===== src/rtl/instr_sequencer_if.sv =====
// ---------------------------------------------------------------------------
// instr_sequencer_if
// Bundles the host load handshake and the datapath instruction/result bus of
// the instruction sequencer into one interface.
//
// Signals:
//   ld_valid   host offers one instruction (fields below)
//   ld_ready   sequencer accepts the offered instruction
//   ld_opcode  opcode field        (3 bits)
//   ld_func    ALU function field  (4 bits)
//   ld_reg1    source register 1   (3 bits)
//   ld_reg2    source register 2   (3 bits)
//   ld_regw    destination register(3 bits)
//   inst_out   instruction word to the datapath (16 bits)
//   inst_valid inst_out carries a program word this cycle
//   res_in     datapath 8-bit result
//   zero_in    datapath zero flag
//
// Modports:
//   master  the sequencer side (drives ld_ready, inst_out, inst_valid)
//   slave   the host/datapath side
// ---------------------------------------------------------------------------
interface instr_sequencer_if;
   logic        ld_valid;
   logic        ld_ready;
   logic [2:0]  ld_opcode;
   logic [3:0]  ld_func;
   logic [2:0]  ld_reg1;
   logic [2:0]  ld_reg2;
   logic [2:0]  ld_regw;
   logic [15:0] inst_out;
   logic        inst_valid;
   logic [7:0]  res_in;
   logic        zero_in;

   // The sequencer consumes the load fields and datapath results and
   // produces the ready and instruction stream.
   modport master (
      input  ld_valid, ld_opcode, ld_func, ld_reg1, ld_reg2, ld_regw,
      input  res_in, zero_in,
      output ld_ready, inst_out, inst_valid
   );

   // The host/datapath view is the mirror image of the sequencer view.
   modport slave (
      output ld_valid, ld_opcode, ld_func, ld_reg1, ld_reg2, ld_regw,
      output res_in, zero_in,
      input  ld_ready, inst_out, inst_valid
   );
endinterface


===== src/rtl/instr_sequencer.sv =====
// ---------------------------------------------------------------------------
// instr_sequencer
// Instruction-issue master for the 16-bit ALU/register-file datapath. Packs
// host-supplied fields into instruction words, stores them in a program
// buffer, replays them one per cycle on inst_out and captures the datapath
// result and zero flag for every issued word.
//
// Word format: [15:13]=regw [12:10]=reg1 [9:7]=reg2 [6:3]=func [2:0]=opcode
//
// Parameters:
//   DEPTH  program buffer entries (power of two, 2..64)
//   AW     pointer width, $clog2(DEPTH)
//
// Ports:
//   clk, rst_n   clock; asynchronous active-low reset
//   bus          instr_sequencer_if.master (load handshake, inst/result bus)
//   clear        empty the program (IDLE only)
//   start        begin a run (IDLE only, needs a non-empty program)
//   abort        terminate a run
//   stall        suppress issue this cycle
//   loop_mode    repeat the program (only with SEQ_LOOP_EN)
//   busy         state is RUN or DRAIN
//   done         one-cycle pulse on run completion
//   pc           index of the next word to issue
//   prog_len     number of stored words
//   last_result  most recently captured res_in
//   zero_count   zero_in=1 captures this run, saturating
//
// Build option:
//   SEQ_LOOP_EN  when defined, loop_mode=1 wraps the run back to word 0 at
//                the last issue instead of draining; abort is the only exit.
// ---------------------------------------------------------------------------
module instr_sequencer #(
   parameter int DEPTH = 16,
   parameter int AW    = $clog2(DEPTH)
) (
   input  logic                 clk,
   input  logic                 rst_n,
   instr_sequencer_if.master    bus,
   input  logic                 clear,
   input  logic                 start,
   input  logic                 abort,
   input  logic                 stall,
   input  logic                 loop_mode,
   output logic                 busy,
   output logic                 done,
   output logic [AW-1:0]        pc,
   output logic [AW:0]          prog_len,
   output logic [7:0]           last_result,
   output logic [AW:0]          zero_count
);

   typedef enum logic [1:0] {
      IDLE  = 2'd0,
      RUN   = 2'd1,
      DRAIN = 2'd2,
      DONE  = 2'd3
   } state_t;

   localparam logic [AW:0] FULL_LEN = (AW+1)'(DEPTH);

   state_t        state_q, state_d;
   logic [AW-1:0] pc_q, pc_d;
   logic [AW:0]   prog_len_q, prog_len_d;
   logic [15:0]   inst_out_q, inst_out_d;
   logic          inst_valid_q, inst_valid_d;
   logic          ld_ready_q, ld_ready_d;
   logic [7:0]    last_result_q, last_result_d;
   logic [AW:0]   zero_count_q, zero_count_d;

   logic [15:0]   mem_q [DEPTH];
   logic          mem_we;
   logic [AW-1:0] mem_waddr;
   logic [15:0]   mem_wdata;

   logic          last_word;
   logic          loop_wrap;

   // Looping is only honoured when the build enables it; otherwise the
   // input is tied off so every run drains after prog_len issues.
`ifdef SEQ_LOOP_EN
   assign loop_wrap = loop_mode;
`else
   logic unused_loop_mode;
   assign unused_loop_mode = loop_mode;
   assign loop_wrap        = 1'b0;
`endif

   // Next-state and datapath decisions. The result capture is independent
   // of the state so that a word already on inst_out when an abort lands
   // still has its result recorded.
   always_comb begin
      state_d       = state_q;
      pc_d          = pc_q;
      prog_len_d    = prog_len_q;
      inst_out_d    = 16'h0000;
      inst_valid_d  = 1'b0;
      last_result_d = last_result_q;
      zero_count_d  = zero_count_q;
      mem_we        = 1'b0;
      mem_waddr     = prog_len_q[AW-1:0];
      mem_wdata     = {bus.ld_regw, bus.ld_reg1, bus.ld_reg2, bus.ld_func, bus.ld_opcode};
      last_word     = ({1'b0, pc_q} == (prog_len_q - 1'b1));

      if (inst_valid_q) begin
         last_result_d = bus.res_in;
         if (bus.zero_in && (zero_count_q != '1)) begin
            zero_count_d = zero_count_q + 1'b1;
         end
      end

      case (state_q)
         IDLE: begin
            // clear overrides both a load and a start in the same cycle
            if (clear) begin
               prog_len_d = '0;
            end else begin
               if (bus.ld_valid && ld_ready_q) begin
                  mem_we     = 1'b1;
                  prog_len_d = prog_len_q + 1'b1;
               end
               if (start && (prog_len_q != '0)) begin
                  state_d      = RUN;
                  pc_d         = '0;
                  zero_count_d = '0;
               end
            end
         end
         RUN: begin
            if (abort) begin
               state_d = IDLE;
            end else if (!stall) begin
               inst_out_d   = mem_q[pc_q];
               inst_valid_d = 1'b1;
               // pc parks on the last word when the run drains
               if (last_word) begin
                  if (loop_wrap) begin
                     pc_d = '0;
                  end else begin
                     state_d = DRAIN;
                  end
               end else begin
                  pc_d = pc_q + 1'b1;
               end
            end
         end
         DRAIN: begin
            // The final word is on inst_out in this cycle, so its result is
            // captured at this edge and the run can complete.
            state_d = abort ? IDLE : DONE;
         end
         DONE: begin
            state_d = IDLE;
         end
         default: begin
            state_d = IDLE;
         end
      endcase

      // ld_ready is registered from the next state so it reads 0 in reset
      ld_ready_d = (state_d == IDLE) && (prog_len_d != FULL_LEN);
   end

   // Control and output registers; all return to zero/IDLE on reset, which
   // also discards the program by zeroing prog_len.
   always_ff @(posedge clk or negedge rst_n) begin
      if (!rst_n) begin
         state_q       <= IDLE;
         pc_q          <= '0;
         prog_len_q    <= '0;
         inst_out_q    <= 16'h0000;
         inst_valid_q  <= 1'b0;
         ld_ready_q    <= 1'b0;
         last_result_q <= 8'h00;
         zero_count_q  <= '0;
      end else begin
         state_q       <= state_d;
         pc_q          <= pc_d;
         prog_len_q    <= prog_len_d;
         inst_out_q    <= inst_out_d;
         inst_valid_q  <= inst_valid_d;
         ld_ready_q    <= ld_ready_d;
         last_result_q <= last_result_d;
         zero_count_q  <= zero_count_d;
      end
   end

   // Program buffer storage; contents survive reset by design.
   always_ff @(posedge clk) begin
      if (mem_we) begin
         mem_q[mem_waddr] <= mem_wdata;
      end
   end

   assign bus.inst_out   = inst_out_q;
   assign bus.inst_valid = inst_valid_q;
   assign bus.ld_ready   = ld_ready_q;
   assign busy           = (state_q == RUN) || (state_q == DRAIN);
   assign done           = (state_q == DONE);
   assign pc             = pc_q;
   assign prog_len       = prog_len_q;
   assign last_result    = last_result_q;
   assign zero_count     = zero_count_q;

endmodule


===== src/flat_wrapper.sv =====
// flat-port wrapper written by rule: the top's interface ports become plain ports
module instr_sequencer_flat 
#(
   parameter int DEPTH = 16,
   parameter int AW    = $clog2(DEPTH)
)
  (clk, rst_n, clear, start, abort, stall, loop_mode, busy, done, pc, prog_len, last_result, zero_count, bus_ld_valid, bus_ld_opcode, bus_ld_func, bus_ld_reg1, bus_ld_reg2, bus_ld_regw, bus_res_in, bus_zero_in, bus_ld_ready, bus_inst_out, bus_inst_valid);
  instr_sequencer_if bus_i ();
  input  logic clk;
  input  logic rst_n;
  input  logic clear;
  input  logic start;
  input  logic abort;
  input  logic stall;
  input  logic loop_mode;
  output logic busy;
  output logic done;
  output logic [AW-1:0] pc;
  output logic [AW:0] prog_len;
  output logic [7:0] last_result;
  output logic [AW:0] zero_count;
  input wire logic [$bits(bus_i.ld_valid)-1:0] bus_ld_valid;
  input wire logic [$bits(bus_i.ld_opcode)-1:0] bus_ld_opcode;
  input wire logic [$bits(bus_i.ld_func)-1:0] bus_ld_func;
  input wire logic [$bits(bus_i.ld_reg1)-1:0] bus_ld_reg1;
  input wire logic [$bits(bus_i.ld_reg2)-1:0] bus_ld_reg2;
  input wire logic [$bits(bus_i.ld_regw)-1:0] bus_ld_regw;
  input wire logic [$bits(bus_i.res_in)-1:0] bus_res_in;
  input wire logic [$bits(bus_i.zero_in)-1:0] bus_zero_in;
  output wire logic [$bits(bus_i.ld_ready)-1:0] bus_ld_ready;
  output wire logic [$bits(bus_i.inst_out)-1:0] bus_inst_out;
  output wire logic [$bits(bus_i.inst_valid)-1:0] bus_inst_valid;
  assign bus_i.ld_valid = bus_ld_valid;
  assign bus_i.ld_opcode = bus_ld_opcode;
  assign bus_i.ld_func = bus_ld_func;
  assign bus_i.ld_reg1 = bus_ld_reg1;
  assign bus_i.ld_reg2 = bus_ld_reg2;
  assign bus_i.ld_regw = bus_ld_regw;
  assign bus_i.res_in = bus_res_in;
  assign bus_i.zero_in = bus_zero_in;
  assign bus_ld_ready = bus_i.ld_ready;
  assign bus_inst_out = bus_i.inst_out;
  assign bus_inst_valid = bus_i.inst_valid;
  instr_sequencer #(.DEPTH(DEPTH), .AW(AW)) u_core (.clk(clk), .rst_n(rst_n), .bus(bus_i), .clear(clear), .start(start), .abort(abort), .stall(stall), .loop_mode(loop_mode), .busy(busy), .done(done), .pc(pc), .prog_len(prog_len), .last_result(last_result), .zero_count(zero_count));
endmodule

===== config.mk =====
export PLATFORM = asap7
export DESIGN_NAME = instr_sequencer_flat
export DESIGN_NICKNAME = d
export VERILOG_FILES = /design/src/rtl/instr_sequencer_if.sv /design/src/rtl/instr_sequencer.sv /design/src/flat_wrapper.sv
export SDC_FILE = /design/constraint.sdc
export NUM_CORES = 1
export LEC_CHECK = 0
export BUFFER_PORTS_ARGS = -buffer_cell BUFx2_ASAP7_75t_R
export CORE_MARGIN = 1
export CORE_UTILIZATION = 62
export CORNER = BC
export DETAILED_ROUTE_END_ITERATION = 16
export GPL_ROUTABILITY_DRIVEN = 0
export PLACE_DENSITY = 0.82
export SLEW_MARGIN = 20
export SYNTH_ARGS = -nofsm -noshare
export SYNTH_HDL_FRONTEND = slang
export SYNTH_SLANG_ARGS = --single-unit

===== constraint.sdc =====
# times in ps, capacitances in fF
create_clock -name clk -period 270 [get_ports clk]
set_input_delay 0 -clock clk [delete_from_list [all_inputs] [get_ports clk]]
set_output_delay 0 -clock clk [all_outputs]
set_load 2 [all_outputs]

== Word level (Yosys, flattened, before mapping) ==
Memory sizes are Yosys's and may differ from the RTL's.
Index checks and enable logic that the tools add are counted.
Storage, ports and cells
  output and inout port bits: 42
  input bits: 33
  bits in writable memories: 256
  latch bits: 0
  memory bits (read-only): 0
  bits in registers: 42
  word-level logic and storage cells: 66
  memories kept: 1
Cells by class
  $mul: 0
  divide/modulo/power cells: 0
  shift-type cells: 0
  add/subtract/negate cells: 4
  reductions and logical operators: 10
  mux-type cells: 32
  order comparisons: 0
  bitwise logic cells: 0
  equality and inequality tests: 11
Memory list
  u_core.mem_q: words 16, width 16, read ports 1, clocked after memory_dff 0, write ports 1, RTL line instr_sequencer.sv:71  | logic [15:0] mem_q [DEPTH];
Operators by type and width (count)
  $mux 16: 3
  $mux 5: 8
  $mux 4: 5
  $mux 2: 6
  $add 5x1->5 const B: 2
  $ne 5x5->1 const B: 2
  $mux 1: 8
  $ne 2x2->1 const B: 4
  $pmux 2 s4: 1
  $pmux 4 s2: 1
  $reduce_and 6->1: 1
  $eq 4x5->1: 1
  $reduce_bool 5->1: 1
  $sub 5x1->5 const B: 1
  $add 4x1->4 const B: 1
  $eq 2x2->1 const B: 2
  $logic_and 1x1->1: 4
  $logic_not 2->1: 2
  $eq 2x1->1 const B: 1
  $ne 2x1->1 const B: 1
  $reduce_bool 2->1: 1
  $logic_or 1x1->1: 1

== Logic depth before layout (Yosys ltp) ==
Gate-level depths: netlist (run 1).
  depth in word-level cells: 8
  depth in mapped cells: 8
  mapped depth without buffers: 5

== Worst setup path before layout (run 1) ==
No wires, ideal clock.
  path type: register to register
  from: register u_core.state_q[1]
  to: memory u_core.mem_q[14][10]
  data arrival time: 205.7 ps
  library setup time: 15.1 ps
  data required time: 254.9 ps
  stages on the path, launching flop included: 9
  slack: 49.2 ps
  cell sequence: DFFASRHQNx1 BUFx6f NAND2x2 OR4x1 BUFx6f OR4x2 BUFx6f NAND2x1 OA21x2
On the way
  longest elaborated chain between the ends: 4
RTL lines
  from (decl): RTL line instr_sequencer.sv:62  | state_t state_q, state_d;
  from (signal assigned): RTL line instr_sequencer.sv:177  | state_q <= state_d;
  $logic_not 2->1: RTL line instr_sequencer.sv:112  | case (state_q)
  $mux 1: RTL line instr_sequencer.sv:112
  $mux 1: RTL line instr_sequencer.sv:190  | if (mem_we) begin
  $mux 1 (implied by the code): RTL line instr_sequencer.sv:191  | mem_q[mem_waddr] <= mem_wdata;
  to (decl): RTL line instr_sequencer.sv:71
No other way between the ends.

== Worst setup path in the final report (run 1) ==
  from: register u_core.state_q[1]
  to: memory u_core.mem_q[1][14]
Same word-level chain as after synthesis.

==> impl_metrics.env, run 1 <==
export IMPL_powerDensity_nw_per_um2=25200
export IMPL_buffer_ports_inserted=73
export IMPL_setup_ws_ps=10.9
export IMPL_antenna_cells=0
export IMPL_cp_slowest_stage_delay_ps=51
export IMPL_synth_top_area_cell="DFFHQNx1"
export IMPL_start_util=0.630
export IMPL_grt_max_degree=65
export IMPL_vias=15091
export IMPL_relSlewSlack=0.541
export IMPL_fin_hold_ws_ps=-0.140
export IMPL_yosysWarnings=1
export IMPL_cts_reportedPaths_clkPinSlew_ps=13
export IMPL_crit_slowest_cell="OR4x1"
export IMPL_placed_cells=1798
export IMPL_cp_top_family="simple AND/OR/NAND/NOR gates"
export IMPL_worst_pin_slew_ps=147
export IMPL_cp_max_fo=17
export IMPL_nFillCells=1639
export IMPL_grt_overflow=0
export IMPL_ys_seq_area_frac=0.434
export IMPL_tns_ps=0
export IMPL_route_m3_wl_um=2120
export IMPL_clock_fmax_mhz=3860
export IMPL_numCtsBuffers=35
export IMPL_top_level_ports=75
export IMPL_ys_top_cells_by_area="DFFHQNx1, NAND2x1, OA21x2"
export IMPL_drv_cap=0
export IMPL_hold_viol_final=3
export IMPL_endpoint_kind="register"
export IMPL_synth_common_cells="NAND2x1, OA21x2, DFFHQNx1, INVx1, OA211x2"
export IMPL_synth_top_flop_cell="DFFHQNx1"
export IMPL_area_delta_synth_final_pct=12.7
export IMPL_dr_pass1_iters=5
export IMPL_topRoutingLayerUsed="M6"
export IMPL_yosysMostFrequentCell="NAND2x1"
export IMPL_ir_drop_uv=7820
export IMPL_wire_per_inst_um=2.14
export IMPL_crit_chain="NAND2x2, OR4x1, OR4x1, BUFx6f, NAND2x1, OA21x2, BUFx2"
export IMPL_cts_setup_buffers=0
export IMPL_cts_resized_gates=0
export IMPL_postSynthAreaPerCell_sq_um=0.128
export IMPL_cts_hold_buf=164
export IMPL_cpMostUsedCell="OR4x1"
export IMPL_min_path_type="in2async"
export IMPL_rsz0062_at_grt="false"
export IMPL_cts_tree="done"
export IMPL_placed_area_sq_um=214
export IMPL_leakage_nw=159
export IMPL_dieArea_sq_um=414
export IMPL_ys_ff_latch=298
export IMPL_fin_area_sq_um=235
export IMPL_finalNetCount=1898
export IMPL_antenna_left=0
export IMPL_synthCells=1628
export IMPL_wl_m4_um=538
export IMPL_final_instance_count_excl_fill=2025
export IMPL_start_kind="register"
export IMPL_coreArea_sq_um=331
export IMPL_routed_wl_um=4330
export IMPL_critPathKind="reg2reg"
export IMPL_period_needed_ps=259
export IMPL_track_usage=0.125
export IMPL_synth_top_cell_area_share=0.358
export IMPL_violations="negative hold slack"
export IMPL_dpl_hpwl_um=2620
export IMPL_r2r_setup_slack_ps=11
export IMPL_critPathArrivalTime_ps=320
export IMPL_cp_data_required_time_ps=331
export IMPL_clk_path_buf_depth=3
export IMPL_drive_gt1_frac=0.423
export IMPL_final_max_slew_viol_count=0
export IMPL_grt_pass1_vias=13634
export IMPL_synth_area_sq_um=209
export IMPL_drcViolationCount=0
export IMPL_num_rows=67
export IMPL_synthArstFlopShare=0.141
export IMPL_drt_iter0_markers=350
export IMPL_final_setup_viol_count=0
export IMPL_root_buffer="BUFx4"
export IMPL_avgViaCountPerCell=7.45
export IMPL_dp_slack_ps=27.3
export IMPL_yosysUniqueCellTypes=32
export IMPL_wl_m2_um=1560
export IMPL_grt_pass1_wl_um=6770
export IMPL_fp_dieH_um=20.3
export IMPL_status="finished with violations"
export IMPL_critPathBufInv=2
export IMPL_period_share=0.960
export IMPL_ctsHtreeMaxLevel=2
export IMPL_skew_ps=5.06
export IMPL_clk_latency_ps=71
export IMPL_dieWidth_um=20.3
export IMPL_clock_sinks=298
[report_power, final]
group	internal (W)	switching (W)	leakage (nW)
Combinational	0.00116	0.00100	112
Clock	0.000787	0.000600	7.33
Sequential	0.00213	0.000244	38.8
Total	0.00408	0.00185	159
[worst min-delay path, cell delays in order]
cell	delay, ps
BUFx2	10
BUFx2	11
BUFx2	11
BUFx2	12
BUFx2	54
[layer usage]
| metal | vias up | global-route usage |
|---|---|---|
| M5 | 4 | 0.0234 |
| M4 | 135 | 0.0299 |
| M6 | 0 | 0 |
| M2 | 8139 | 0.292 |
| M3 | 1009 | 0.264 |
| M1 | 5804 | - |
| M7 | - | 0 |
[final timing paths]
kind                                            to                start  cells after the start
min reg2reg                    u_core.mem_q[15][8]  u_core.mem_q[15][8]                      2
max                            u_core.mem_q[1][14]    u_core.state_q[1]                      7
min                         u_core.bus.inst_out[6]                rst_n                      5
max in group asynchronous  u_core.bus.inst_out[12]                rst_n                      5
max reg2reg                    u_core.mem_q[1][14]    u_core.state_q[1]                      7
min in group clk               u_core.mem_q[11][0]     bus_ld_opcode[0]                      5
[cells by family after synthesis]
group | share of synthesized area
AO/OA/AOI/OAI | 0.229
XOR/XNOR | 0.00461
buffers and inverters | 0.0903
flip-flops | 0.434
other | 0.000210
AND/OR/NAND/NOR | 0.242
[registers in the layout, summed over array words and instances, names as in the netlist]
register / count
u_core.bus.inst_out: 16
u_core.bus.inst_valid: 1
u_core.bus.ld_ready: 1
u_core.last_result: 8
u_core.mem_q: 256
u_core.pc: 4
u_core.prog_len: 5
u_core.state_q: 2
u_core.zero_count: 5
[cells in the final DEF, fill, tap and decap left out, drive strengths merged]
cell,synthesis,final
OAI21,1,1
NAND2,378,378
AND3,41,41
OA21,259,259
NOR3,3,3
DFFASRHQN,42,42
INV,179,182
XNOR2,6,6
AOI22,1,1
OA211,134,134
OA31,4,4
AO21,33,33
BUF,131,350
AO32,2,2
OR4,18,18
OR3,80,80
NAND3,1,1
OA222,1,1
AO221,3,3
OR2,6,6
AOI21,7,7
DFFHQN,256,256
AND4,4,4
AND5,2,2
NOR2,5,5
TIEHI,1,42
AND2,29,29
OR5,1,1
[layout make-up]
class	instances	area, sq um	area share
tap	134	3.91	0.0166
clock buffer	60	8.65	0.0367
multi-input combinational	1019	99.2	0.422
timing repair buffer	290	23.0	0.0978
sequential	298	90.6	0.385
tie	42	1.84	0.00781
inverter	179	7.83	0.0333
clock inverter	3	0.219	0.000930
[per-stage QoR]
| step | util | total power [W] |
|---|---|---|
| global route | 0.710 | 0.00608 |
| detailed placement | 0.648 | 0.00444 |
| global placement | 0.648 | 0.00442 |
| floorplan | - | 0.00420 |
| CTS | 0.710 | 0.00591 |
| finish | 0.710 | 0.00593 |
No activity file was read; power rests on OpenSTA's default activity.
==> run 2: changes to the inputs <==
- MAX_ROUTING_LAYER: not set -> M5
==> impl_metrics.env, run 2 (synthesis gave the netlist of run 1 again) <==
export IMPL_status="finished with violations"
export IMPL_violations="negative hold slack"
export IMPL_period_needed_ps=260
export IMPL_cp_slowest_stage_delay_ps=51
export IMPL_clk_path_buf_depth=3
export IMPL_cts_reportedPaths_clkPinSlew_ps=12
export IMPL_ctsHtreeMaxLevel=2
export IMPL_largest_register_ffs=256
export IMPL_critPathKind="reg2reg"
export IMPL_cts_tree="done"
export IMPL_coreArea_sq_um=331
export IMPL_hold_viol_final=8
export IMPL_crit_chain="NAND2x2, OR4x1, OR4x1, BUFx6f, NAND2x1, OA21x2, BUFx2"
export IMPL_dieWidth_um=20.3
export IMPL_dr_pass1_iters=4
export IMPL_period_share=0.961
export IMPL_layout_commonest_cell="NAND2x1"
export IMPL_grt_overflow=0
export IMPL_area_delta_synth_final_pct=12.7
export IMPL_drcViolationCount=0
export IMPL_buffer_ports_inserted=73
export IMPL_grt_max_degree=69
export IMPL_start_kind="register"
export IMPL_critPathBufInv=2
export IMPL_worst_pin_slew_ps=172
export IMPL_clock_fmax_mhz=3850
export IMPL_critPathArrivalTime_ps=320
export IMPL_setup_ws_ps=10.4
export IMPL_drt_iter0_markers=359
export IMPL_clk_latency_ps=70
export IMPL_cpMostUsedCell="OR4x1"
export IMPL_top_register="u_core.mem_q"
export IMPL_relSlewSlack=0.464
export IMPL_final_max_slew_viol_count=0
export IMPL_cts_setup_buffers=0
export IMPL_fin_area_sq_um=235
export IMPL_globalRoutem4Util=0.0234
export IMPL_num_rows=67
export IMPL_grt_pass1_vias=13663
export IMPL_start_util=0.630
export IMPL_dpl_hpwl_um=2590
export IMPL_clock_sinks=298
export IMPL_crit_slowest_cell="OR4x1"
export IMPL_use_m2=0.302
export IMPL_busiest_layer="M2"
export IMPL_vias=14947
export IMPL_drv_cap=0
export IMPL_skew_ps=4.36
export IMPL_top_level_ports=75
export IMPL_layout_common_cells="NAND2x1, OA21x2, DFFHQNx1"
export IMPL_track_usage=0.165
export IMPL_root_buffer="BUFx4"
export IMPL_drive_gt1_frac=0.421
export IMPL_tns_ps=0
export IMPL_dp_slack_ps=25.5
export IMPL_cp_data_required_time_ps=330
export IMPL_powerDensity_nw_per_um2=25600
export IMPL_cp_top_family="simple AND/OR/NAND/NOR gates"
export IMPL_m3_usage=0.268
export IMPL_endpoint_kind="register"
export IMPL_routed_wl_um=4340
export IMPL_numCtsBuffers=35
export IMPL_antenna_cells=0
export IMPL_final_setup_viol_count=0
export IMPL_grt_pass1_wl_um=6880
export IMPL_finalNetCount=1896
export IMPL_avgViaCountPerCell=7.40
export IMPL_cp_max_fo=24
export IMPL_dieArea_sq_um=414
export IMPL_leakage_nw=159
export IMPL_fin_hold_ws_ps=-4.65
export IMPL_post_route_util=0.710
export IMPL_rsz0062_at_grt="false"
export IMPL_wire_per_inst_um=2.15
export IMPL_fp_dieH_um=20.3
export IMPL_ir_drop_uv=8070
export IMPL_placed_area_sq_um=214
export IMPL_antenna_left=0
export IMPL_min_path_type="in2async"
-- run 2: cell count changes in the layout (fill, tap and decap cells not counted), sizes merged --
cell  before  now
BUF      350  348
INV      182  180
-- run 2: area by class of cell --
cell class                      instances  area (sq um)
Clock buffer                           60          8.73
Clock inverter                          1        0.0729
Fill cell                            1594          95.9
Inverter                              179          7.83
Multi-Input combinational cell       1019          99.2
Sequential cell                       298          90.6
Tap cell                              134          3.91
Tie cell                               42          1.84
Timing Repair Buffer                  288          23.0
-- run 2: routing by layer --
layer  share of wire  wire, um  up-vias
M5             0.021        89        0
M7                 0         0        -
M4              0.12       501       91
M1                 -         -     5798
M2              0.37      1600     8109
M3              0.50      2150      949
M6                 0         0        0
-- run 2: path summary, 6_finish.rpt --
check                                startpoint                      to  slack, ps  cells after the start
max                           u_core.state_q[1]      u_core.mem_q[1][9]         10                      7
min                                       rst_n  u_core.bus.inst_out[5]         -5                      5
max reg2reg                   u_core.state_q[1]      u_core.mem_q[1][9]         10                      7
min reg2reg                u_core.mem_q[13][12]    u_core.mem_q[13][12]         45                      2
max in group asynchronous                 rst_n  u_core.bus.inst_out[9]        226                      5
min in group clk               bus_ld_opcode[1]      u_core.mem_q[2][1]          3                      5
-- run 2: metrics by stage --
step	cells	hold slack [ps]	power [W]
2_1_floorplan	1669	-16.9	0.00420
3_3_place_gp	1796	9.03	0.00443
3_5_place_dp	1796	9.28	0.00446
4_1_cts	2020	0.122	0.00600
5_1_grt	2021	0.426	0.00618
6_report	2021	-4.65	0.00602
-- run 2: worst min-delay path, stage by stage --
cell,delay [ps]
BUFx2,10
BUFx2,11
BUFx2,12
BUFx2,12
BUFx2,49
-- run 2: what timing repair did --
action | in CTS | in global routing
endpoints found under the hold margin | 340 | 1
hold buffers | 163 | 1
resized for setup | 0 | 0
-- run 2: power breakdown --
| part | switching [W] | internal, W |
|---|---|---|
| Sequential | 0.000256 | 0.00214 |
| Combinational | 0.00103 | 0.00121 |
| Clock | 0.000592 | 0.000795 |
==> run 3: changes to the inputs <==
--- a/config.mk
+++ b/config.mk
@@ -8,3 +8,3 @@
 export BUFFER_PORTS_ARGS = -buffer_cell BUFx2_ASAP7_75t_R
-export CORE_MARGIN = 1
+export CORE_MARGIN = 2
 export CORE_UTILIZATION = 62
==> constraint.sdc (replaced) <==
# times in ps, capacitances in fF
create_clock -name clk -period 270 [get_ports clk]
set_input_delay 54 -clock clk [delete_from_list [all_inputs] [get_ports clk]]
set_output_delay 54 -clock clk [all_outputs]
set_load 2 [all_outputs]
==> impl_metrics.env, run 3 (synthesis gave the netlist of run 1 again) <==
export IMPL_avgViaCountPerCell=7.57
export IMPL_critPathArrivalTime_ps=321
export IMPL_cp_max_fo=74
export IMPL_status="finished clean"
export IMPL_drv_cap=0
export IMPL_layout_common_cells="NAND2x1, OA21x2, DFFHQNx1"
export IMPL_ir_drop_uv=7250
export IMPL_top_register="u_core.mem_q"
export IMPL_routed_wl_um=4150
export IMPL_final_max_slew_viol_count=0
export IMPL_seq_power_share=0.413
export IMPL_grt_overflow=0
export IMPL_period_share=0.979
export IMPL_leakage_nw=151
export IMPL_fin_area_sq_um=224
export IMPL_clk_path_buf_depth=3
export IMPL_area_delta_synth_final_pct=7.10
export IMPL_drcViolationCount=0
export IMPL_drt_iter0_markers=397
export IMPL_fp_dieH_um=22.3
export IMPL_endpoint_kind="register"
export IMPL_clk_latency_ps=71
export IMPL_wire_per_inst_um=2.22
export IMPL_drive_gt1_frac=0.371
export IMPL_crit_chain="BUFx6f, BUFx24, NAND2x1, OA211x2, OR3x1, AND3x1, OA21x2"
export IMPL_track_usage=0.127
export IMPL_setup_ws_ps=5.61
export IMPL_dr_pass1_iters=4
export IMPL_layout_commonest_cell="NAND2x1"
export IMPL_start_util=0.632
export IMPL_num_rows=67
export IMPL_ctsHtreeMaxLevel=2
export IMPL_p_sw_frac=0.311
export IMPL_grt_max_degree=75
export IMPL_wl_m4_um=490
export IMPL_root_buffer="BUFx4"
export IMPL_route_m3_wl_um=1910
export IMPL_dieArea_sq_um=499
export IMPL_placed_area_sq_um=214
export IMPL_skew_ps=4.48
export IMPL_p_int_w=0.00394
export IMPL_top_level_ports=75
export IMPL_cts_reportedPaths_clkPinSlew_ps=12
export IMPL_power_frac_comb=0.359
export IMPL_cp_data_required_time_ps=327
export IMPL_crit_slowest_cell="DFFASRHQNx1"
export IMPL_nFillCells=1636
export IMPL_final_setup_viol_count=0
export IMPL_powerDensity_nw_per_um2=25600
export IMPL_largest_register_ffs=256
export IMPL_min_path_type="in2reg"
export IMPL_relSlewSlack=0.471
export IMPL_critPathKind="reg2reg"
export IMPL_finalNetCount=1746
export IMPL_dp_slack_ps=26.4
export IMPL_cts_tree="done"
export IMPL_coreArea_sq_um=330
export IMPL_period_needed_ps=264
export IMPL_antenna_cells=0
export IMPL_vias=14153
export IMPL_dpl_hpwl_um=2640
export IMPL_dieWidth_um=22.3
export IMPL_worst_pin_slew_ps=169
export IMPL_clock_fmax_mhz=3780
export IMPL_numCtsBuffers=35
export IMPL_clkPwrFrac=0.228
export IMPL_wl_m2_um=1610
export IMPL_post_route_util=0.677
export IMPL_rsz0062_at_grt="false"
export IMPL_grt_pass1_wl_um=6490
export IMPL_cp_slowest_stage_delay_ps=42
export IMPL_clock_sinks=298
export IMPL_start_kind="register"
export IMPL_grt_pass1_vias=12422
export IMPL_antenna_left=0
export IMPL_hold_viol_final=0
export IMPL_buffer_ports_inserted=73
export IMPL_p_sw_w=0.00178
export IMPL_tns_ps=0
-- run 3: cell types whose count changed in the layout (fill, tap and decap cells not counted), sizes merged --
cell,change
INV,+1
BUF,-153
-- run 3: cell type report --
cell class | instances | area [sq um] | area share
tap | 134 | 3.91 | 0.0175
multi-input combinational | 1019 | 99.2 | 0.444
timing repair buffer | 138 | 12.0 | 0.0536
sequential | 298 | 90.6 | 0.405
clock buffer | 57 | 8.00 | 0.0358
clock inverter | 2 | 0.131 | 0.000587
tie | 42 | 1.84 | 0.00822
inverter | 179 | 7.83 | 0.0350
-- run 3: metal layers --
layer / part of all wire / global-route usage
M7: 0 / -
M6: 0 / -
M5: 0.032 / 0.0241
M4: 0.12 / 0.0209
M3: 0.46 / 0.189
M2: 0.39 / 0.242
-- run 3: path summary, 6_finish.rpt --
path	cells past startpoint	slack (ps)	endpoint	startpoint
worst min register to register	1	43	u_core.zero_count[4]	u_core.zero_count[4]
worst max register to register	7	6	u_core.bus.inst_out[7]	u_core.pc[0]
worst max-delay path	7	6	u_core.bus.inst_out[7]	u_core.pc[0]
worst min-delay path	3	7	u_core.last_result[2]	bus_res_in[2]
max in group asynchronous	1	228	u_core.bus.inst_out[11]	rst_n
min in group asynchronous	1	9	u_core.bus.inst_out[15]	rst_n
-- run 3: stage by stage --
step	hold WS [ps]	total power, W	std cells
floorplan	37.1	0.00420	1669
global placement	41.6	0.00442	1794
detailed placement	42.3	0.00444	1794
CTS	0.665	0.00571	1863
global route	3.17	0.00588	1869
finish	7.38	0.00572	1869
-- run 3: worst max-delay path, delay by kind of cell, from the launching register on --
| family | cells | cell delay (ps) |
|---|---|---|
| simple gates | 3 | 60 |
| flops | 1 | 42 |
| compound gates | 2 | 42 |
| buf+inv | 2 | 47 |
-- run 3: power groups by stage --
stage | clock, W | sequential (W) | combinational (W)
final | 0.00130 | 0.00236 | 0.00205
after floorplan | 0 | 0.00239 | 0.00181
after global routing | 0.00136 | 0.00238 | 0.00214
after CTS | 0.00131 | 0.00237 | 0.00204
after global placement | 0 | 0.00241 | 0.00201
after detailed placement | 0 | 0.00241 | 0.00202
-- run 3: repair_timing --
action	CTS	global route
gates resized for setup	2	3
hold endpoints to repair	9	1
endpoints found under the setup margin	1	3
hold buffers	10	1
pin swaps	0	0
setup buffers	0	5
